This run uses the IHP SG13G2 PDK with a modified .lib file. The gates' delay, capacitance and power values were changed, so the results differ from those of the original IHP SG13G2. The other PDK files (.lef, .gds, wire RC) are unchanged.

### config.mk
export PLATFORM = ihp-sg13g2
export DESIGN_NAME = red_iterativa_secuencial
export DESIGN_NICKNAME = d
export VERILOG_FILES = /design/src/rtl/red_iterativa_pkg.sv /design/src/rtl/celda_cmp_k.sv /design/src/rtl/red_iterativa_secuencial.sv
export SDC_FILE = /design/constraint.sdc
export NUM_CORES = 1
export LEC_CHECK = 0
export ABC_CLOCK_PERIOD_IN_PS = 1500
export BUFFER_PORTS_ARGS = -buffer_cell sg13g2_buf_2
export CAP_MARGIN = 40
export CELL_PAD_IN_SITES_DETAIL_PLACEMENT = 0
export CELL_PAD_IN_SITES_GLOBAL_PLACEMENT = 1
export CORE_ASPECT_RATIO = 1.1
export CORE_UTILIZATION = 35
export DETAILED_ROUTE_END_ITERATION = 6
export GPL_TIMING_DRIVEN = 0
export LIB_FILES = /design/modified/sg13g2_stdcell_typ_1p20V_25C.lib
export PLACE_DENSITY_LB_ADDON = 0.1
export SLEW_MARGIN = 10
export SYNTH_ARGS = -nofsm -noshare
export SYNTH_HDL_FRONTEND = slang
export SYNTH_SLANG_ARGS = --single-unit
### constraint.sdc
create_clock -name clk -period 1.5 [get_ports clk]
set_input_delay 0.15 -clock clk [delete_from_list [all_inputs] [get_ports clk]]
set_output_delay 0.15 -clock clk [all_outputs]
set_load 0.05 [all_outputs]
### src/rtl/red_iterativa_pkg.sv
// Shared types for the sequential iterative comparator: mode codes, FSM states
// and the mode-to-result selection used when a compare completes.
package red_iterativa_pkg;

  localparam logic [1:0] MODE_LE = 2'b00;
  localparam logic [1:0] MODE_LT = 2'b01;
  localparam logic [1:0] MODE_EQ = 2'b10;
  localparam logic [1:0] MODE_GE = 2'b11;

  typedef enum logic [1:0] {
    IDLE = 2'd0,
    RUN  = 2'd1,
    DONE = 2'd2
  } state_t;

  function automatic logic mode_result(input logic [1:0] m, input logic g,
                                       input logic e, input logic l);
    logic z;
    z = 1'b0;
    case (m)
      MODE_LE: z = l | e;
      MODE_LT: z = l;
      MODE_EQ: z = e;
      MODE_GE: z = g | e;
      default: z = 1'b0;
    endcase
    return z;
  endfunction

endpackage

### src/rtl/celda_cmp_k.sv
// K-bit comparison cell: the single-bit iterative cell chained K times, MSB first.
// Purely combinational; once e drops, g/l are frozen for the rest of the slice.
module celda_cmp_k #(
  parameter int unsigned K = 1
) (
  input  logic [K-1:0] a_slice,
  input  logic [K-1:0] b_slice,
  input  logic         e_in,
  input  logic         g_in,
  input  logic         l_in,
  output logic         e_out,
  output logic         g_out,
  output logic         l_out
);

  always_comb begin
    e_out = e_in;
    g_out = g_in;
    l_out = l_in;
    for (int i = K - 1; i >= 0; i--) begin
      // g/l update must see e before this bit clears it
      g_out = g_out | (e_out & a_slice[i] & ~b_slice[i]);
      l_out = l_out | (e_out & ~a_slice[i] & b_slice[i]);
      e_out = e_out & ~(a_slice[i] ^ b_slice[i]);
    end
  end

endmodule

### src/rtl/red_iterativa_secuencial.sv
// Sequential MSB-first comparator: scans K bits per clock; done after N/K RUN cycles
// (or at the first differing slice with EARLY_EXIT); start is ignored while busy.
module red_iterativa_secuencial
  import red_iterativa_pkg::*;
#(
  parameter int unsigned N          = 4,
  parameter int unsigned K          = 1,
  parameter bit          EARLY_EXIT = 1'b0
) (
  input  logic         clk,
  input  logic         rst_n,
  input  logic         start,
  input  logic [1:0]   mode,
  input  logic [N-1:0] A,
  input  logic [N-1:0] B,
  output logic         busy,
  output logic         done,
  output logic         Zout,
  output logic         gt,
  output logic         eq,
  output logic         lt
);

  localparam int unsigned STEPS = N / K;
  localparam int unsigned CW    = (STEPS > 1) ? $clog2(STEPS) : 1;
  localparam logic [CW-1:0] LAST = CW'(STEPS - 1);

  generate
    if (N < 1 || K < 1 || (N % K) != 0) begin : g_bad_param
      $error("red_iterativa_secuencial: N must be >= 1 and a multiple of K");
    end
  endgenerate

  state_t        state_q, state_d;
  logic [CW-1:0] cnt_q;
  logic [N-1:0]  sa_q, sb_q;
  logic [1:0]    mode_q;
  logic          e_q, g_q, l_q;
  logic          e_n, g_n, l_n;
  logic          load, step, finish;

  celda_cmp_k #(.K(K)) u_celda (
    .a_slice (sa_q[N-1 -: K]),
    .b_slice (sb_q[N-1 -: K]),
    .e_in    (e_q),
    .g_in    (g_q),
    .l_in    (l_q),
    .e_out   (e_n),
    .g_out   (g_n),
    .l_out   (l_n)
  );

  always_ff @(posedge clk or negedge rst_n) begin
    if (!rst_n) state_q <= IDLE;
    else        state_q <= state_d;
  end

  always_comb begin
    state_d = state_q;
    load    = 1'b0;
    step    = 1'b0;
    finish  = 1'b0;
    busy    = 1'b0;
    done    = 1'b0;
    case (state_q)
      IDLE: begin
        if (start) begin
          load    = 1'b1;
          state_d = RUN;
        end
      end
      RUN: begin
        busy = 1'b1;
        step = 1'b1;
        // early exit fires only on the edge where e first drops
        if (cnt_q == LAST || (EARLY_EXIT && e_q && !e_n)) begin
          finish  = 1'b1;
          state_d = DONE;
        end
      end
      DONE: begin
        busy    = 1'b1;
        done    = 1'b1;
        state_d = IDLE;
      end
      default: state_d = IDLE;
    endcase
  end

  always_ff @(posedge clk or negedge rst_n) begin
    if (!rst_n) begin
      cnt_q  <= '0;
      sa_q   <= '0;
      sb_q   <= '0;
      mode_q <= MODE_LE;
      e_q    <= 1'b1;
      g_q    <= 1'b0;
      l_q    <= 1'b0;
    end else if (load) begin
      cnt_q  <= '0;
      sa_q   <= A;
      sb_q   <= B;
      mode_q <= mode;
      e_q    <= 1'b1;
      g_q    <= 1'b0;
      l_q    <= 1'b0;
    end else if (step) begin
      cnt_q <= cnt_q + CW'(1);
      sa_q  <= sa_q << K;
      sb_q  <= sb_q << K;
      e_q   <= e_n;
      g_q   <= g_n;
      l_q   <= l_n;
    end
  end

  // Results load straight from the cell so they appear together with done
  always_ff @(posedge clk or negedge rst_n) begin
    if (!rst_n) begin
      gt   <= 1'b0;
      eq   <= 1'b1;
      lt   <= 1'b0;
      Zout <= 1'b0;
    end else if (finish) begin
      gt   <= g_n;
      eq   <= e_n;
      lt   <= l_n;
      Zout <= mode_result(mode_q, g_n, e_n, l_n);
    end
  end

endmodule

### ihp-sg13g2_excerpts/config.mk
# From ihp-sg13g2/config.mk (excerpt)
# The design's config.mk overrides what is set with ?=.
export DONT_USE_CELLS += \
sg13g2_lgcp_1 \
sg13g2_sighold \
sg13g2_slgcp_1 \
sg13g2_dfrbp_2
export CORE_MARGIN ?= 17.5
export PLACE_DENSITY ?= 0.65
export MIN_ROUTING_LAYER    ?= Metal2
export MAX_ROUTING_LAYER    ?= Metal5
### ihp-sg13g2_excerpts/tech.lef
# From ihp-sg13g2/lef/sg13g2_tech.lef (excerpt)
LAYER Metal2
  TYPE ROUTING ;
  DIRECTION VERTICAL ;
  PITCH 0.48 ;
  WIDTH 0.20 ;
END Metal2
LAYER Metal3
  TYPE ROUTING ;
  DIRECTION HORIZONTAL ;
  PITCH 0.42 ;
  WIDTH 0.20 ;
END Metal3
LAYER Metal4
  TYPE ROUTING ;
  DIRECTION VERTICAL ;
  PITCH 0.48 ;
  WIDTH 0.20 ;
END Metal4
LAYER Metal5
  TYPE ROUTING ;
  DIRECTION HORIZONTAL ;
  PITCH 0.42 ;
  WIDTH 0.20 ;
END Metal5
# From ihp-sg13g2/lef/sg13g2_stdcell.lef (excerpt)
SITE CoreSite
  CLASS CORE ;
  SIZE 0.48 BY 3.78 ;
END CoreSite
### ihp-sg13g2_excerpts/setRC.tcl
# From ihp-sg13g2/setRC.tcl (excerpt)
# kohm/um and pF/um, for estimates until the routed wires are extracted.
set_layer_rc -layer Metal2 -resistance 2.53519E-03 -capacitance 1.69121E-04
set_layer_rc -layer Metal3 -resistance 1.54329E-03 -capacitance 1.82832E-04
set_layer_rc -layer Metal4 -resistance 6.31424E-04 -capacitance 1.66454E-04
set_layer_rc -layer Metal5 -resistance 6.84051E-04 -capacitance 8.57431E-05
set_wire_rc -signal -resistance 2.07259E-03 -capacitance 1.73072E-04
set_wire_rc -clock -resistance 2.48603E-03 -capacitance 1.44812E-04
### ihp-sg13g2_excerpts/modified/cells.lib
/* Modified .lib (not the original IHP SG13G2 values) */
/* An excerpt, not the whole library; the values are the modified ones that the flow read. Cells:
   for some kinds of gate, the type with the most instances after synthesis of run 1. It also covers
   part of the worst setup path after synthesis of run 1. Some of that path's arcs have their delay
   table, with only the index points near the path's slews and loads. The other tables are samples,
   cut to their first index points. Everything else is left out. */
/* /design/modified/sg13g2_stdcell_typ_1p20V_25C.lib (modified) */
library (sg13g2_stdcell_typ_1p20V_25C) {
  delay_model : table_lookup;
  capacitive_load_unit (1,pf);
  leakage_power_unit : "1pW";
  time_unit : "1ns";
  voltage_unit : "1V";
  input_threshold_pct_fall : 50;
  input_threshold_pct_rise : 50;
  nom_voltage : 1.2;
  output_threshold_pct_fall : 50;
  output_threshold_pct_rise : 50;
  slew_lower_threshold_pct_fall : 20;
  slew_lower_threshold_pct_rise : 20;
  slew_upper_threshold_pct_fall : 80;
  slew_upper_threshold_pct_rise : 80;
  power_lut_template (POWER_7x7ds1) {
    variable_1 : input_transition_time;
    variable_2 : total_output_net_capacitance;
  }
  lu_table_template (TIMING_DELAY_7x7ds1) {
    variable_1 : input_net_transition;
    variable_2 : total_output_net_capacitance;
  }
  power_lut_template (passive_POWER_7x1ds1) {
    variable_1 : input_transition_time;
  }
  cell (sg13g2_a22oi_1) {
    area : 10.8486;
    cell_leakage_power : 93.0396;
    pin (Y) {
      direction : "output";
      function : "!((A1*A2)+(B1*B2))";
      timing () {
        related_pin : "A1";
        timing_sense : negative_unate;
        timing_type : combinational;
        cell_rise (TIMING_DELAY_7x7ds1) {
          index_1 ("0.0186, 0.0966, 0.174");
          index_2 ("0.001, 0.0234, 0.039");
          values ( \
            "0.052453, 0.179983, 0.267469", \
            "0.0795672, 0.21229, 0.300137", \
            "0.095691, 0.239182, 0.327814" \
          );
        }
      }
      internal_power () {
        related_pin : "B2";
        rise_power (POWER_7x7ds1) {
          index_1 ("0.0186, 0.0966, 0.174");
          index_2 ("0.001, 0.0234");
          values ( \
            "0.00163384, 0.00178812", \
            "0.00146665, 0.00164536", \
            "0.00149973, 0.0016331" \
          );
        }
      }
    }
    pin (A1) {
      direction : "input";
      capacitance : 0.00394158;
    }
    pin (A2) {
      direction : "input";
      capacitance : 0.00393153;
    }
    pin (B1) {
      direction : "input";
      capacitance : 0.00385809;
    }
    pin (B2) {
      direction : "input";
      capacitance : 0.00382955;
    }
  }
  cell (sg13g2_buf_8) {
    area : 23.5872;
    cell_leakage_power : 436.395;
    pin (X) {
      direction : "output";
      function : "A";
      timing () {
        related_pin : "A";
        timing_sense : positive_unate;
        timing_type : combinational;
        cell_rise (TIMING_DELAY_7x7ds1) {
          index_1 ("0.0186, 0.0966, 0.174");
          index_2 ("0.001, 0.1872, 0.312");
          values ( \
            "0.045255, 0.104256, 0.139788", \
            "0.0758796, 0.135833, 0.171245", \
            "0.0958036, 0.157347, 0.192683" \
          );
        }
      }
    }
    pin (A) {
      direction : "input";
      capacitance : 0.0105359;
    }
  }
  cell (sg13g2_dfrbpq_1) {
    area : 48.9888;
    cell_leakage_power : 280.784;
    pin (Q) {
      direction : "output";
      function : "IQ";
      timing () {
        related_pin : "CLK";
        timing_sense : non_unate;
        timing_type : rising_edge;
        cell_rise (TIMING_DELAY_7x7ds1) {
          index_1 ("0.0186, 0.0966");
          index_2 ("0.001, 0.0234");
          values ( \
            "0.0828454, 0.117425", \
            "0.102758, 0.137642" \
          );
        }
      }
    }
    pin (CLK) {
      direction : "input";
      capacitance : 0.0034344;
      internal_power () {
        rise_power (passive_POWER_7x1ds1) {
          index_1 ("0.0186, 0.0966");
          values ( \
            "0.0104945, 0.0101275" \
          );
        }
      }
    }
    pin (D) {
      direction : "input";
      capacitance : 0.00176033;
    }
    pin (RESET_B) {
      direction : "input";
      capacitance : 0.00630746;
    }
    ff (IQ,IQN) {
      clear : "RESET_B'";
      clocked_on : "CLK";
      next_state : "D";
    }
  }
  cell (sg13g2_inv_1) {
    area : 5.4432;
    cell_leakage_power : 27.0914;
    pin (Y) {
      direction : "output";
      function : "!(A)";
      timing () {
        related_pin : "A";
        timing_sense : negative_unate;
        timing_type : combinational;
        cell_fall (TIMING_DELAY_7x7ds1) {
          index_1 ("0.0186, 0.0966, 0.174");
          index_2 ("0.001, 0.0234, 0.039");
          values ( \
            "0.0167024, 0.0606045, 0.0895507", \
            "0.0333347, 0.098994, 0.130605", \
            "0.0423417, 0.127592, 0.164784" \
          );
        }
      }
    }
    pin (A) {
      direction : "input";
      capacitance : 0.00321154;
    }
  }
  cell (sg13g2_mux2_1) {
    area : 18.144;
    cell_leakage_power : 133.023;
    pin (X) {
      direction : "output";
      function : "(!S*A0)+(S*A1)";
      timing () {
        related_pin : "A0";
        timing_sense : positive_unate;
        timing_type : combinational;
        cell_rise (TIMING_DELAY_7x7ds1) {
          index_1 ("0.0186, 0.0966, 0.174");
          index_2 ("0.001, 0.0234");
          values ( \
            "0.0458799, 0.0868911", \
            "0.0665036, 0.107708", \
            "0.0805379, 0.122261" \
          );
        }
      }
    }
    pin (A0) {
      direction : "input";
      capacitance : 0.0035591;
    }
    pin (A1) {
      direction : "input";
      capacitance : 0.0036923;
    }
    pin (S) {
      direction : "input";
      capacitance : 0.0064644;
    }
  }
  cell (sg13g2_nand2_1) {
    area : 7.2576;
    cell_leakage_power : 48.7474;
    pin (Y) {
      direction : "output";
      function : "!(A*B)";
      internal_power () {
        related_pin : "B";
        rise_power (POWER_7x7ds1) {
          index_1 ("0.0186, 0.0966");
          index_2 ("0.001, 0.0234, 0.039");
          values ( \
            "0.00143861, 0.00154742, 0.00152922", \
            "0.00132611, 0.00144703, 0.00145086" \
          );
        }
      }
    }
    pin (A) {
      direction : "input";
      capacitance : 0.0031168;
    }
    pin (B) {
      direction : "input";
      capacitance : 0.00321637;
    }
  }
  cell (sg13g2_nand2b_1) {
    area : 9.072;
    pin (Y) {
      direction : "output";
      function : "!(!A_N*B)";
      timing () {
        related_pin : "A_N";
        timing_sense : positive_unate;
        timing_type : combinational;
        cell_rise (TIMING_DELAY_7x7ds1) {
          index_1 ("0.174, 0.3294");
          index_2 ("0.0234, 0.039, 0.0648");
          values ( \
            "0.107336, 0.134392, 0.179012", \
            "0.127101, 0.154102, 0.198423" \
          );
        }
      }
    }
    pin (A_N) {
      direction : "input";
      capacitance : 0.00242155;
    }
    pin (B) {
      direction : "input";
      capacitance : 0.0032674;
    }
  }
  cell (sg13g2_nor2_1) {
    area : 7.2576;
    cell_leakage_power : 36.4863;
    pin (Y) {
      direction : "output";
      function : "!(A+B)";
      timing () {
        related_pin : "A";
        timing_sense : negative_unate;
        timing_type : combinational;
        cell_rise (TIMING_DELAY_7x7ds1) {
          index_1 ("0.0186, 0.0966, 0.174");
          index_2 ("0.039, 0.0648");
          values ( \
            "0.176006, 0.275289", \
            "0.197061, 0.296746", \
            "0.216025, 0.315775" \
          );
        }
      }
    }
    pin (A) {
      direction : "input";
      capacitance : 0.00349678;
    }
    pin (B) {
      direction : "input";
      capacitance : 0.00335692;
    }
  }
  cell (sg13g2_o21ai_1) {
    area : 9.072;
    cell_leakage_power : 72.1848;
    pin (Y) {
      direction : "output";
      function : "!((A1+A2)*B1)";
      timing () {
        related_pin : "A1";
        timing_sense : negative_unate;
        timing_type : combinational;
        cell_rise (TIMING_DELAY_7x7ds1) {
          index_1 ("0.0186, 0.0966, 0.174");
          index_2 ("0.001, 0.0234, 0.039");
          values ( \
            "0.0407733, 0.136412, 0.2019", \
            "0.0581625, 0.15618, 0.22184", \
            "0.0694692, 0.173097, 0.238997" \
          );
        }
      }
    }
    pin (A1) {
      direction : "input";
      capacitance : 0.0043493;
    }
    pin (A2) {
      direction : "input";
      capacitance : 0.00430937;
    }
    pin (B1) {
      direction : "input";
      capacitance : 0.00414042;
    }
  }
  cell (sg13g2_or2_1) {
    area : 9.072;
    cell_leakage_power : 86.1713;
    pin (X) {
      direction : "output";
      function : "(A+B)";
      timing () {
        related_pin : "A";
        timing_sense : positive_unate;
        timing_type : combinational;
        cell_rise (TIMING_DELAY_7x7ds1) {
          index_1 ("0.0186, 0.0966, 0.174");
          index_2 ("0.001, 0.0234, 0.039");
          values ( \
            "0.0479117, 0.10399, 0.140908", \
            "0.0795008, 0.136024, 0.172987", \
            "0.0998725, 0.157134, 0.194063" \
          );
        }
      }
    }
    pin (A) {
      direction : "input";
      capacitance : 0.00323406;
    }
    pin (B) {
      direction : "input";
      capacitance : 0.00300923;
    }
  }
  cell (sg13g2_xor2_1) {
    area : 14.5152;
    cell_leakage_power : 99.8012;
    pin (X) {
      direction : "output";
      function : "(A^B)";
      timing () {
        related_pin : "A";
        timing_sense : non_unate;
        timing_type : combinational;
        cell_rise (TIMING_DELAY_7x7ds1) {
          index_1 ("0.0186, 0.0966");
          index_2 ("0.001, 0.0234, 0.039");
          values ( \
            "0.0328867, 0.106774, 0.157378", \
            "0.0489102, 0.12531, 0.176079" \
          );
        }
      }
    }
    pin (A) {
      direction : "input";
      capacitance : 0.00775611;
    }
    pin (B) {
      direction : "input";
      capacitance : 0.00693307;
    }
  }
}
# results with the modified .lib
---- Word level (Yosys, flattened, before mapping) ----
Index checks and enable logic that the tools add are counted.
word-level totals
  input bits .............................. 13
  register bits ........................... 21
  output and inout port bits .............. 6
cells by class
  add/sub/neg operators ................... 1
  bitwise gates (word level) .............. 13
  reductions and logical operators ........ 5
  eq/ne operators ......................... 8
  multiplexer cells ....................... 23
operator list
  operator                                                         count
  4-bit two-way mux                                                4
  1-bit two-way mux                                                13
  2-bit == test, second input constant                             4
  2-bit two-way mux                                                4
  1-bit bitwise AND                                                5
  2-bit by 1-bit == test with 1-bit output, second input constant  2
  2-bit logical NOT                                                2
  2-bit inequality test, second input constant                     2
  1-bit bitwise OR                                                 4
  1-bit case mux with 4 select lines                               1
  2-bit case mux with 2 select lines                               1
  1-bit inverter                                                   3
  2-bit by 1-bit adder with 2-bit output, second input constant    1
  2-bit AND reduction                                              1
  2-bit nonzero test                                               1
  2-bit OR reduction                                               1
  1-bit bitwise XOR                                                1

---- Longest topological paths before layout ----
Gate-level depths: netlist of run 1.
  depth after elaboration ................. 6
  mapped depth ............................ 5
  depth with buffers taken out ............ 4

---- Hierarchy ----
Synthesis of run 1 repeated with hierarchy kept, for this count alone.
second synthesis, totals
  cell total of the unflattened synthesis .. 97
  area total of the unflattened synthesis .. 1819.5 um^2
by module, submodules not included
  module                    instances  area an instance (um^2)  cells each
  red_iterativa_secuencial  1          1752.4                   91
  celda_cmp_k               1          67.1                     6

---- Least setup slack after synthesis of run 1 ----
No wires, ideal clock.
  kind .................................... reg2out
  from .................................... register state_q[1]
  to ...................................... output busy
  required time ........................... 1350 ps
  arrival ................................. 543 ps
  cell stages (with the launch flop) ...... 4
  path slack .............................. 807 ps
  path buffers ............................ 0
  cells stage by stage .................... dfrbpq_1 > inv_1 > nor2_1 > nand2b_1
on the way
  longest elaborated chain between the ends .. 3
  elaborated cells on any way between the ends .. 4
RTL lines
  element                                                                    line                            source
  start, declared                                                            red_iterativa_secuencial.sv:34  state_t state_q, state_d;
  start signal, assigned                                                     red_iterativa_secuencial.sv:55  else state_q <= state_d;
  2-bit by 1-bit == test with 1-bit output or 2-bit == test (tied branches)  red_iterativa_secuencial.sv:65  case (state_q)
  2-bit OR reduction (no line) *                                             --
  1-bit two-way mux *                                                        red_iterativa_secuencial.sv:65
  end, declared                                                              red_iterativa_secuencial.sv:16  output logic busy,
Mark *: on every way between the ends. The rest lies on a longest branch, timed or not.

---- Worst setup path in the final report of run 1 ----
  from .................................... register state_q[1]
  to ...................................... register mode_q[1]
on the way
  longest elaborated chain between the ends .. 2
RTL lines
  element               line                             source
  2-bit logical NOT     red_iterativa_secuencial.sv:65
  1-bit two-way mux     red_iterativa_secuencial.sv:65
  end signal, assigned  red_iterativa_secuencial.sv:103  mode_q <= mode;
  end, declared         red_iterativa_secuencial.sv:37   logic [1:0] mode_q;
No other way between the ends.
A chain may end at the register's enable or synchronous reset.

---- Use of the excerpt's cells after synthesis of run 1 ----
instances and area
  library cell                   count  area of all instances (um^2)
  dfrbpq_1                       21     1028.8
  nand2_1                        17     123.4
  a22oi_1                        8      86.8
  inv_1                          8      43.5
  nor2_1                         7      50.8
  o21ai_1                        6      54.4
  mux2_1                         2      36.3
  nand2b_1                       2      18.1
  or2_1                          2      18.1
  buf_8                          1      23.6
  xor2_1                         1      14.5
  types not in the excerpt (10)  22     234.1
  all cells                      97     1732.4

---- Slew, load and delay along the worst setup path after synthesis of run 1 ----
No wires, ideal clock.
start of the path
  kind .................................... reg2out
  launch clock arrival .................... 0.0000 ns
arcs
  library cell  timing arc  edges         input slew (ns)  load capacitance (pF)  arc delay (ns)
  dfrbpq_1      CLK to Q    rise to rise  0.0000           0.0190                 0.1058
  inv_1         A to Y      rise to fall  0.0456           0.0076                 0.0375
  nor2_1        A to Y      fall to rise  0.0288           0.0524                 0.2306
  nand2b_1      A_N to Y    rise to rise  0.2952           0.0500                 0.1687
at the end point
  arrival ................................. 0.5426 ns
  required time ........................... 1.3500 ns
  path slack .............................. 0.8074 ns

# results with the modified .lib
==> impl_metrics.csv, run 1 <==
group,metric,value,unit
run_status,result_of_the_run,"finished, final reports clean",
sta,timing.final.max_slew_violations,0,
hold_path,min-delay-path-class,"primary input to flip-flop",
clock_network,hold_buffers,0,
pwr,internal_power,0.00131,W
finish,fin_cells,129,
die,core.rowCount,19,
logic_synthesis,synthesis.instances,97,
pwr,power.combinational.fraction,28.7,%
clock_network,count_of_instances_resized_after_the_clock_tree_is_built,0,
global_routing,grt_util_all_layers,4.12,%
sta,hold_viol,0,
pwr,power.ir.vdd_worst,0.00885,V
finish,antenna-diode-count,0,
pwr,power_leakage,105,nW
pwr,clockPowerShare,12.2,%
pwr,share_seq_of_total_power,59.1,%
logic_synthesis,synth_seq_area_share,59.4,%
setup_path,setup.worst_path.end_class,"flip-flop",
finish,drive_gt1_share,26.4,%
logic_synthesis,synth_fp_nets,110,
routing,drcViolationCount,0,
die,die_h,109,microns
routing,detailed_router_s_first_iteration_violation_count,36,
sta,timing_worst_slew_pin_value,0.278,ns
flow_run,reported_max_cap_violation_count,0,
placement,place.detailed.hpwl,2.26,mm
sta,maximum_clock_rate,1340,MHz
die,die-width,102,microns
global_routing,grt_pass1_vias,798,
pwr,swShare,34.1,%
die,well_tap_count,0,
clock_network,clk_transition_reported_paths,0.04,ns
global_routing,global_route.overflow_total,0,
sta,drv_fanout,0,
routing,antenna_violating_nets_post_route,0,
die,io_pins,19,
setup_path,crit_path_start_kind,"flip-flop",
logic_synthesis,postSynthAreaPerCell,17.9,sq um
placement,placer_congestion_estimate,0.485,
global_routing,grt_max_degree,9,
setup_path,critical_path_arrival,0.84,ns
clock_network,cts_made_buffers,5,
global_routing,antenna_found_initial,0,
sta,rsz_0062_raised_after_global_routing,"no",
routing,routedWlPerCell,22.8,microns
clock_network,cts_post_setup_buffers_inserted,0,
pwr,switching_power,0.000679,W
placement,buffer_ports.inserted,18,
clock_network,clock_tree.htree_level_count,2,
sta,fin_crit_sh,49.7,%
logic_synthesis,syn_area,1730,sq um
die,core_area,4790,sq um
placement,place.detailed.instances,121,
clock_network,cts.root.buffer_cell,"sg13g2_buf_4",
sta,final.setup_skew,0.00322,ns
pwr,power_per_cell_area,977,nW/um^2
sta,finalSetupTns,0,ns
clock_network,cts_tree,"built",
routing,wl,2.94,mm
logic_synthesis,ys_seq_elements,21,
routing,drt_pass1_iterations,4,
finish,relative_area_change_from_synthesis_to_final_layout,17.7,%
logic_synthesis,yosys_warnings,1,
clock_network,clk_path_buf_depth,2,
sta,final_number_of_setup_violating_endpoints,0,
global_routing,grt_pass1_wl,4.90,mm
sta,slew_headroom,88.9,%
routing,detailroute.via_count,731,
setup_path,critPathRequiredTime,1.60,ns
setup_path,critPathKind,"flip-flop to flip-flop",
routing,post_drt_via_cell_ratio,5.67,
clock_network,clock_sink_count,21,
setup_path,crit_path_max_fanout,8,
finish,net_count_reported_at_finish,141,
clock_network,clock_latency,0.16,ns
logic_synthesis,synth.distinct_cells,21,
sta,shortest_period_the_worst_path_allows,0.746,ns
die,dieArea,11100,sq um
die,floorplan.initialDensity,36.2,%
-- area by class of cell --
type,instances,area [sq um]
repair buffers,24,207
flip-flops and latches,21,1030
inverters,9,50.8
clock buffers,8,99.8
multi-input cells,64,606
fillers,312,2750
plain buffers,3,47.2
-- per-layer routing --
metal / GRT usage, % / routed length (microns) / vias up
Metal1: - / - / 407
Metal5: 0 / 0 / -
Metal4: 0 / 22 / 0
Metal3: 6.63 / 1360 / 8
Metal2: 10.3 / 1550 / 316
-- registers in the layout (all words and copies together), names as in the netlist --
name     count
e_q          1
l_q          1
eq           1
Zout         1
sa_q         4
cnt_q        2
lt           1
mode_q       2
sb_q         4
gt           1
state_q      2
g_q          1
-- cell usage in the layout (no fill, tap or decap) --
master	count
sg13g2_nor2_1	7
sg13g2_nor3_2	2
sg13g2_buf_8	1
sg13g2_a21o_1	2
sg13g2_nor2b_2	1
sg13g2_nand2b_1	2
sg13g2_or2_1	2
sg13g2_inv_1	8
sg13g2_buf_1	6
sg13g2_a21oi_1	6
sg13g2_mux2_1	2
sg13g2_o21ai_1	6
sg13g2_nand3_1	3
sg13g2_buf_2	22
sg13g2_a22oi_1	8
sg13g2_nand2_1	17
sg13g2_nand2b_2	1
sg13g2_nor3_1	4
sg13g2_buf_4	6
sg13g2_dfrbpq_1	21
sg13g2_inv_2	1
sg13g2_xor2_1	1
-- cells in the mapped netlist --
library cell / instances / area [sq um]
sg13g2_a22oi_1: 8 / 86.8
sg13g2_dfrbpq_1: 21 / 1030
sg13g2_a21oi_1: 6 / 54.4
sg13g2_nand2b_1: 2 / 18.1
sg13g2_inv_2: 1 / 7.26
sg13g2_buf_2: 1 / 9.07
sg13g2_buf_8: 1 / 23.6
sg13g2_or2_1: 2 / 18.1
sg13g2_mux2_1: 2 / 36.3
sg13g2_nor2_1: 7 / 50.8
sg13g2_nor3_1: 4 / 36.3
sg13g2_o21ai_1: 6 / 54.4
sg13g2_a21o_1: 2 / 25.4
sg13g2_xor2_1: 1 / 14.5
sg13g2_nand2_1: 17 / 123
sg13g2_nand2b_2: 1 / 14.5
sg13g2_inv_1: 8 / 43.5
sg13g2_buf_4: 1 / 14.5
sg13g2_nand3_1: 3 / 27.2
sg13g2_nor3_2: 2 / 32.7
sg13g2_nor2b_2: 1 / 12.7
-- worst max-delay path, stage by stage (launching register included) --
cell and delay (ns):
sg13g2_dfrbpq_1 0.12, sg13g2_nor3_2 0.19, sg13g2_buf_8 0.11, sg13g2_buf_1 0.16, sg13g2_mux2_1 0.12
-- cell families after synthesis --
family	synth area share, %
mux	2.09
buf+inv	5.66
simple gates	19.3
compound gates	12.8
xor+xnor	0.838
flops	59.4
-- stage by stage --
| stage | power (W) | setup WS, ns | area, sq um | utilization (%) | hold slack [ns] |
|---|---|---|---|---|---|
| after global routing | 0.00212 | 0.685 | 2040 | 42.6 | 0.0938 |
| after CTS | 0.00201 | 0.743 | 2040 | 42.6 | 0.0931 |
| final | 0.00199 | 0.754 | 2040 | 42.6 | 0.0996 |
| after global placement | 0.00174 | 0.827 | 1900 | 39.6 | 0.150 |
| after floorplan | 0.00159 | 0.807 | 1730 | - | 0.145 |
| after detailed placement | 0.00176 | 0.647 | 1940 | 40.5 | 0.153 |
-- power by group through the flow --
stage / registers, W / clock network, W / logic (W)
after floorplan: 0.00122 / 0 / 0.000367
after global placement: 0.00118 / 0 / 0.000560
after detailed placement: 0.00119 / 0 / 0.000577
after CTS: 0.00118 / 0.000252 / 0.000578
after global routing: 0.00120 / 0.000274 / 0.000646
final: 0.00118 / 0.000243 / 0.000571
-- path summary, 6_finish.rpt --
| path | startpoint | endpoint | slack [ns] | cells past startpoint |
|---|---|---|---|---|
| max | state_q[1] | mode_q[1] | 0.75 | 4 |
| min | B[0] | sb_q[0] | 0.1 | 3 |
| max reg2reg | state_q[1] | mode_q[1] | 0.75 | 4 |
| min reg2reg | sa_q[1] | sa_q[1] | 0.16 | 2 |
| max in group asynchronous | rst_n | mode_q[0] | 0.95 | 3 |
| min in group asynchronous | rst_n | sa_q[3] | 0.28 | 2 |
(Power assumes the default switching activity.)
==> inputs of run 2 (changes only) <==
Settings changed: ABC_CLOCK_PERIOD_IN_PS 1500 to 800.
Clock period 1.5 ns to 0.8 ns, I/O delays scaled along.
# results with the modified .lib
==> impl_metrics.csv, run 2 (synthesis results as in run 1) <==
group,metric,value,unit
run_status,result_of_the_run,"finished, final reports clean",
hold_path,holdPathStages,3,
placement,place.detailed.hpwl,2.26,mm
routing,routedWlPerCell,22.6,microns
pwr,design_power_total,0.00374,W
routing,detailed_router_s_first_iteration_violation_count,42,
setup_path,r2r_cells,6,
finish,finalInstanceArea,2050,sq um
setup_path,launching_element_of_the_worst_setup_path,"state_q[0]",
setup_path,setup.worst_path.end_class,"flip-flop",
hold_path,endpoint_of_the_worst_hold_timing_path,"sb_q[0]",
finish,area_taken_by_multi_input_logic_gates,606,sq um
routing,drt_pass1_iterations,4,
sta,finalSetupTns,0,ns
global_routing,global_route.overflow_total,0,
clock_network,cts_tree,"built",
sta,timing_worst_slew_pin_value,0.288,ns
pwr,power.ir.vdd_worst,0.0166,V
clock_network,clk_path_buf_depth,2,
sta,drv_fanout,0,
finish,layout_commonest_cell,"sg13g2_buf_2",
clock_network,clk_transition_reported_paths,0.04,ns
setup_path,critical_path.slowest_cell,"sg13g2_dfrbpq_1",
routing,drcViolationCount,0,
setup_path,critical_path.cell_chain,"nor2b_2 > nand3_1 > buf_4 > buf_1 > nor3_2 > a22oi_1",
placement,placer_congestion_estimate,0.485,
clock_network,clock_sink_count,21,
die,core_area,4790,sq um
die,dieArea,11100,sq um
sta,shortest_period_the_worst_path_allows,0.649,ns
finish,net_count_reported_at_finish,142,
die,die-width,102,microns
sta,maximum_clock_rate,1540,MHz
finish,drive_gt1_share,26.2,%
die,core.rowCount,19,
sta,fin_crit_sh,81.2,%
sta,hold_viol,0,
setup_path,r2r-end,"Zout",
clock_network,clock_tree.htree_level_count,2,
global_routing,grt_pass1_vias,798,
routing,post_drt_via_cell_ratio,5.56,
finish,area.sequential,1030,sq um
finish,relative_area_change_from_synthesis_to_final_layout,18.1,%
hold_path,min-delay-path-class,"primary input to flip-flop",
global_routing,antenna_found_initial,0,
finish,largest_registers,"sa_q x4, sb_q x4",
flow_run,reported_max_cap_violation_count,0,
sta,timing.final.max_slew_violations,0,
die,io_pins,19,
routing,routed-wl-metal4,21,microns
setup_path,critPathRequiredTime,0.89,ns
die,well_tap_count,0,
setup_path,critPathKind,"flip-flop to flip-flop",
sta,rsz_0062_raised_after_global_routing,"no",
die,floorplan.initialDensity,36.2,%
routing,wl,2.94,mm
setup_path,critical_path_arrival,0.74,ns
pwr,power_leakage,105,nW
setup_path,r2r-start,"state_q[0]",
routing,detailroute.via_count,723,
setup_path,crit_path_start_kind,"flip-flop",
finish,antenna-diode-count,0,
pwr,power_per_cell_area,1830,nW/um^2
global_routing,grt_pass1_wl,4.90,mm
sta,final_number_of_setup_violating_endpoints,0,
hold_path,hold_path_startpoint,"B[0]",
clock_network,cts.root.buffer_cell,"sg13g2_buf_4",
routing,metal3_wirelength_from_detailed_routing,1.35,mm
die,die_h,109,microns
routing,wl_metal2,1.57,mm
clock_network,clock_latency,0.16,ns
setup_path,crit_path_max_fanout,8,
setup_path,cpPeakStageDelay,0.13,ns
sta,slew_headroom,88.5,%
routing,antenna_violating_nets_post_route,0,
placement,detailed_place.area,1940,sq um
sta,final.setup_skew,0.00284,ns
finish,fillers,314,
clock_network,cts_made_buffers,5,
placement,buffer_ports.inserted,18,
global_routing,grt_util_all_layers,4.12,%
finish,post-route-util,42.7,%
clock_network,hold_buffers,0,
setup_path,worst_case_register_to_register_setup_slack,0.15,ns
global_routing,grt_max_degree,9,
finish,most_used_cells_in_the_layout_excluding_fill_and_tap_cells,"sg13g2_buf_2 (22), sg13g2_dfrbpq_1 (21), sg13g2_nand2_1 (17)",
-- run 2: what timing repair did --
action	4_1_cts	5_1_grt
setup buffers	0	1
gates resized for setup	0	0
endpoints found under the setup margin	0	3
-- run 2: worst max-delay path, delay by kind of cell (launching register included) --
| family | cells | cell delay [ns] |
|---|---|---|
| and+or+nand+nor | 3 | 0.21 |
| buffers and inverters | 2 | 0.19 |
| AOI/OAI and AO/OA | 1 | 0.05 |
| DFF | 1 | 0.13 |
-- run 2: routing by layer --
| metal | up-vias | global-route usage (%) | part of all wire [%] |
|---|---|---|---|
| Metal5 | - | 0 | 0 |
| Metal4 | 0 | 0 | 0.71 |
| Metal3 | 8 | 6.63 | 46 |
| Metal2 | 307 | 10.3 | 53 |
| Metal1 | 408 | - | - |
-- run 2: metrics by stage --
stage / hold slack, ns / setup slack [ns] / std cells
floorplan: 0.131 / 0.177 / 97
global placement: 0.150 / 0.197 / 115
detailed placement: 0.153 / 0.0175 / 121
CTS: 0.0231 / 0.0426 / 129
global route: 0.0238 / 0.0675 / 130
finish: 0.0300 / 0.151 / 130
-- run 2: how the worst max path moves through the flow --
stage                      endpoint  cells after the start
final                          Zout                      6
after global routing           Zout                      6
after CTS                 mode_q[0]                      4
after detailed placement  mode_q[0]                      6
after global placement    mode_q[0]                      5
after floorplan                busy                      3
-- run 2: area by class of cell --
| class | instances | area share [%] |
|---|---|---|
| multi-input cells | 64 | 29.6 |
| repair buffers | 25 | 10.5 |
| inverters | 9 | 2.48 |
| plain buffers | 3 | 2.30 |
| clock buffers | 8 | 4.88 |
| flip-flops and latches | 21 | 50.3 |
-- run 2: power breakdown --
part | switching [W] | internal (W) | total (W)
clock network | 0.000267 | 0.000188 | 0.000454
registers | 0.000249 | 0.00196 | 0.00221
logic | 0.000758 | 0.000315 | 0.00107
==> inputs of run 3 (changes only) <==
Settings changed: ABC_AREA set to 1.
# results with the modified .lib
==> impl_metrics.csv, run 3 <==
group,metric,value,unit
run_status,result_of_the_run,"finished, final reports clean",
logic_synthesis,synth_compound_gate_area_share,10.4,%
global_routing,antenna_found_initial,0,
routing,drt_pass1_iterations,4,
logic_synthesis,ys_top_cells_by_count,"sg13g2_nand2_1 (25), sg13g2_dfrbpq_1 (21), sg13g2_inv_1 (18), sg13g2_o21ai_1 (18)",
setup_path,critical_path_arrival,0.58,ns
pwr,power.ir.vdd_worst,0.0123,V
die,core.rowCount,19,
sta,final.setup_skew,0.00150,ns
finish,antenna-diode-count,0,
logic_synthesis,dominant_combinational_cell_family_by_area_after_synthesis,"simple AND/OR/NAND/NOR gates",
sta,finalSetupTns,0,ns
pwr,design_power_total,0.00387,W
sta,rsz_0062_raised_after_global_routing,"no",
routing,detailroute.via_count,724,
placement,buffer_ports.inserted,18,
clock_network,hold_buffers,0,
logic_synthesis,synthMuxAreaShare,2.07,%
die,core_area,4830,sq um
sta,timing_worst_slew_pin_value,0.212,ns
sta,final_number_of_setup_violating_endpoints,0,
die,die-width,102,microns
finish,area.sequential,1030,sq um
logic_synthesis,yosys_warnings,1,
sta,maximum_clock_rate,1520,MHz
setup_path,critPathBufInv,3,
clock_network,clock_tree.htree_level_count,2,
die,die_h,109,microns
clock_network,clk_path_buf_depth,2,
placement,place.detailed.hpwl,2.29,mm
sta,shortest_period_the_worst_path_allows,0.656,ns
sta,drv_fanout,0,
finish,layout_commonest_cell,"sg13g2_nand2_1",
flow_run,reported_max_cap_violation_count,0,
finish,fillers,319,
logic_synthesis,synth_flop_cell,"sg13g2_dfrbpq_1",
clock_network,clock_latency,0.16,ns
logic_synthesis,synth_fp_nets,124,
sta,fin_crit_sh,82.0,%
finish,area_taken_by_multi_input_logic_gates,584,sq um
finish,relative_area_change_from_synthesis_to_final_layout,17.6,%
clock_network,cts_made_buffers,5,
setup_path,cp_common_cell,"sg13g2_buf_2",
sta,finalHoldWorstSlack,0.0295,ns
logic_synthesis,yosysTopAreaCellShare,58.7,%
global_routing,grt_util_all_layers,4.09,%
setup_path,cpPeakStageDelay,0.12,ns
logic_synthesis,post-synth-top-count-cell,"sg13g2_nand2_1",
finish,net_count_reported_at_finish,155,
hold_path,min-delay-path-class,"primary input to flip-flop",
global_routing,grt_pass1_wl,4.87,mm
placement,placer_congestion_estimate,0.468,
setup_path,critPathRequiredTime,0.72,ns
die,dieArea,11200,sq um
routing,antenna_violating_nets_post_route,0,
die,floorplan.initialDensity,36.3,%
setup_path,critPathKind,"flip-flop to primary output",
logic_synthesis,synth.distinct_cells,16,
routing,wl,2.92,mm
die,io_pins,19,
die,well_tap_count,0,
logic_synthesis,synthesis.instances,111,
pwr,power_per_cell_area,1880,nW/um^2
global_routing,global_route.overflow_total,0,
sta,slew_headroom,91.6,%
routing,post_drt_via_cell_ratio,5.06,
logic_synthesis,synth_seq_area_share,58.7,%
routing,detailed_router_s_first_iteration_violation_count,36,
finish,most_used_cells_in_the_layout_excluding_fill_and_tap_cells,"sg13g2_nand2_1 (25), sg13g2_buf_2 (23), sg13g2_dfrbpq_1 (21)",
finish,largest_registers,"sa_q x4, sb_q x4",
logic_synthesis,post_synth_xor_area_fraction,0,%
setup_path,crit_path_max_fanout,8,
setup_path,critPathTopFamily,"buffers and inverters",
pwr,power_leakage,105,nW
finish,drive_gt1_share,25.2,%
logic_synthesis,synth_largest_area_cell,"sg13g2_dfrbpq_1",
sta,timing.final.max_slew_violations,0,
routing,routedWlPerCell,20.4,microns
clock_network,cts_post_setup_buffers_inserted,0,
setup_path,setup.worst_path.end_class,"primary output",
clock_network,cts.root.buffer_cell,"sg13g2_buf_4",
setup_path,crit_path_start_kind,"flip-flop",
setup_path,critical_path.slowest_cell,"sg13g2_dfrbpq_1",
global_routing,grt_pass1_vias,814,
logic_synthesis,share_of_synthesized_cell_area_in_and_or_nand_and_nor_gates,20.9,%
logic_synthesis,ys_seq_elements,21,
global_routing,grt_max_degree,9,
routing,drcViolationCount,0,
clock_network,cts_tree,"built",
logic_synthesis,ys_top_cells_by_area,"sg13g2_dfrbpq_1 (59%), sg13g2_nand2_1 (10%), sg13g2_o21ai_1 (9.3%)",
logic_synthesis,postSynthAreaPerCell,15.8,sq um
clock_network,clk_transition_reported_paths,0.04,ns
setup_path,critical_path.cell_chain,"inv_4 > nand2_2 > buf_2 > nand2b_1 > buf_2",
logic_synthesis,syn_area,1750,sq um
clock_network,clock_sink_count,21,
sta,hold_viol,0,
-- run 3: cell types whose count changed after synthesis, moves of 4 or more --
| cell | delta |
|---|---|
| sg13g2_inv_1 | +10 |
| sg13g2_a22oi_1 | -8 |
| sg13g2_a21oi_1 | -4 |
| sg13g2_nor2b_1 | +5 |
| sg13g2_nor3_1 | -4 |
| sg13g2_o21ai_1 | +12 |
| sg13g2_nand2_1 | +8 |
-- run 3: cells by family after synthesis --
| family | Yosys count |
|---|---|
| buffers and inverters | 23 |
| flip-flops | 21 |
| multiplexers | 2 |
| AND/OR/NAND/NOR | 45 |
| AO/OA/AOI/OAI | 20 |
-- run 3: power by group --
part / switching (W) / internal (W) / total [W]
combinational: 0.000924 / 0.000326 / 0.00125
sequential: 0.000167 / 0.00199 / 0.00216
clock: 0.000272 / 0.000188 / 0.000460
-- run 3: worst min-delay path, delay by kind of cell --
| kind | cells | cell delay [ns] |
|---|---|---|
| buf+inv | 1 | 0.05 |
| compound gates | 1 | 0.02 |
| simple gates | 1 | 0.02 |
-- run 3: metal layers --
metal	vias to the layer above	track usage [%]	routed length, microns
Metal1	428	-	-
Metal2	296	9.80	1570
Metal3	0	6.92	1350
Metal4	0	0	0
Metal5	-	0	0
-- run 3: area by class of cell --
| cell class | count | share of cell area (%) |
|---|---|---|
| flip-flops and latches | 21 | 49.9 |
| multi-input cells | 67 | 28.3 |
| repair buffers | 24 | 10.1 |
| inverters | 22 | 6.34 |
| clock buffers | 8 | 4.84 |
| plain buffers | 1 | 0.440 |
-- run 3: repair_timing --
item,CTS,global route
endpoints found under the setup margin,0,1
hold endpoints to repair,0,0
resized for setup,0,1
-- run 3: worst paths after layout --
| check | startpoint | end | slack [ns] | cells past startpoint |
|---|---|---|---|---|
| setup / recovery | state_q[1] | busy | 0.14 | 5 |
| hold / removal | mode[0] | mode_q[0] | 0.03 | 3 |
| setup reg to reg | state_q[1] | sb_q[3] | 0.16 | 7 |
| hold reg to reg | sb_q[0] | sb_q[0] | 0.16 | 2 |
| max in group asynchronous | rst_n | sa_q[2] | 0.43 | 3 |
| min in group asynchronous | rst_n | state_q[1] | 0.13 | 2 |
-- run 3: stage by stage --
step	util (%)	worst slack (ns)	instances	cell area, sq um
after floorplan	-	0.198	111	1750
after global placement	39.7	0.219	129	1920
after global routing	42.7	0.0766	143	2060
after CTS	42.7	0.0581	143	2060
after detailed placement	40.6	0.0650	135	1960
final	42.7	0.144	143	2060
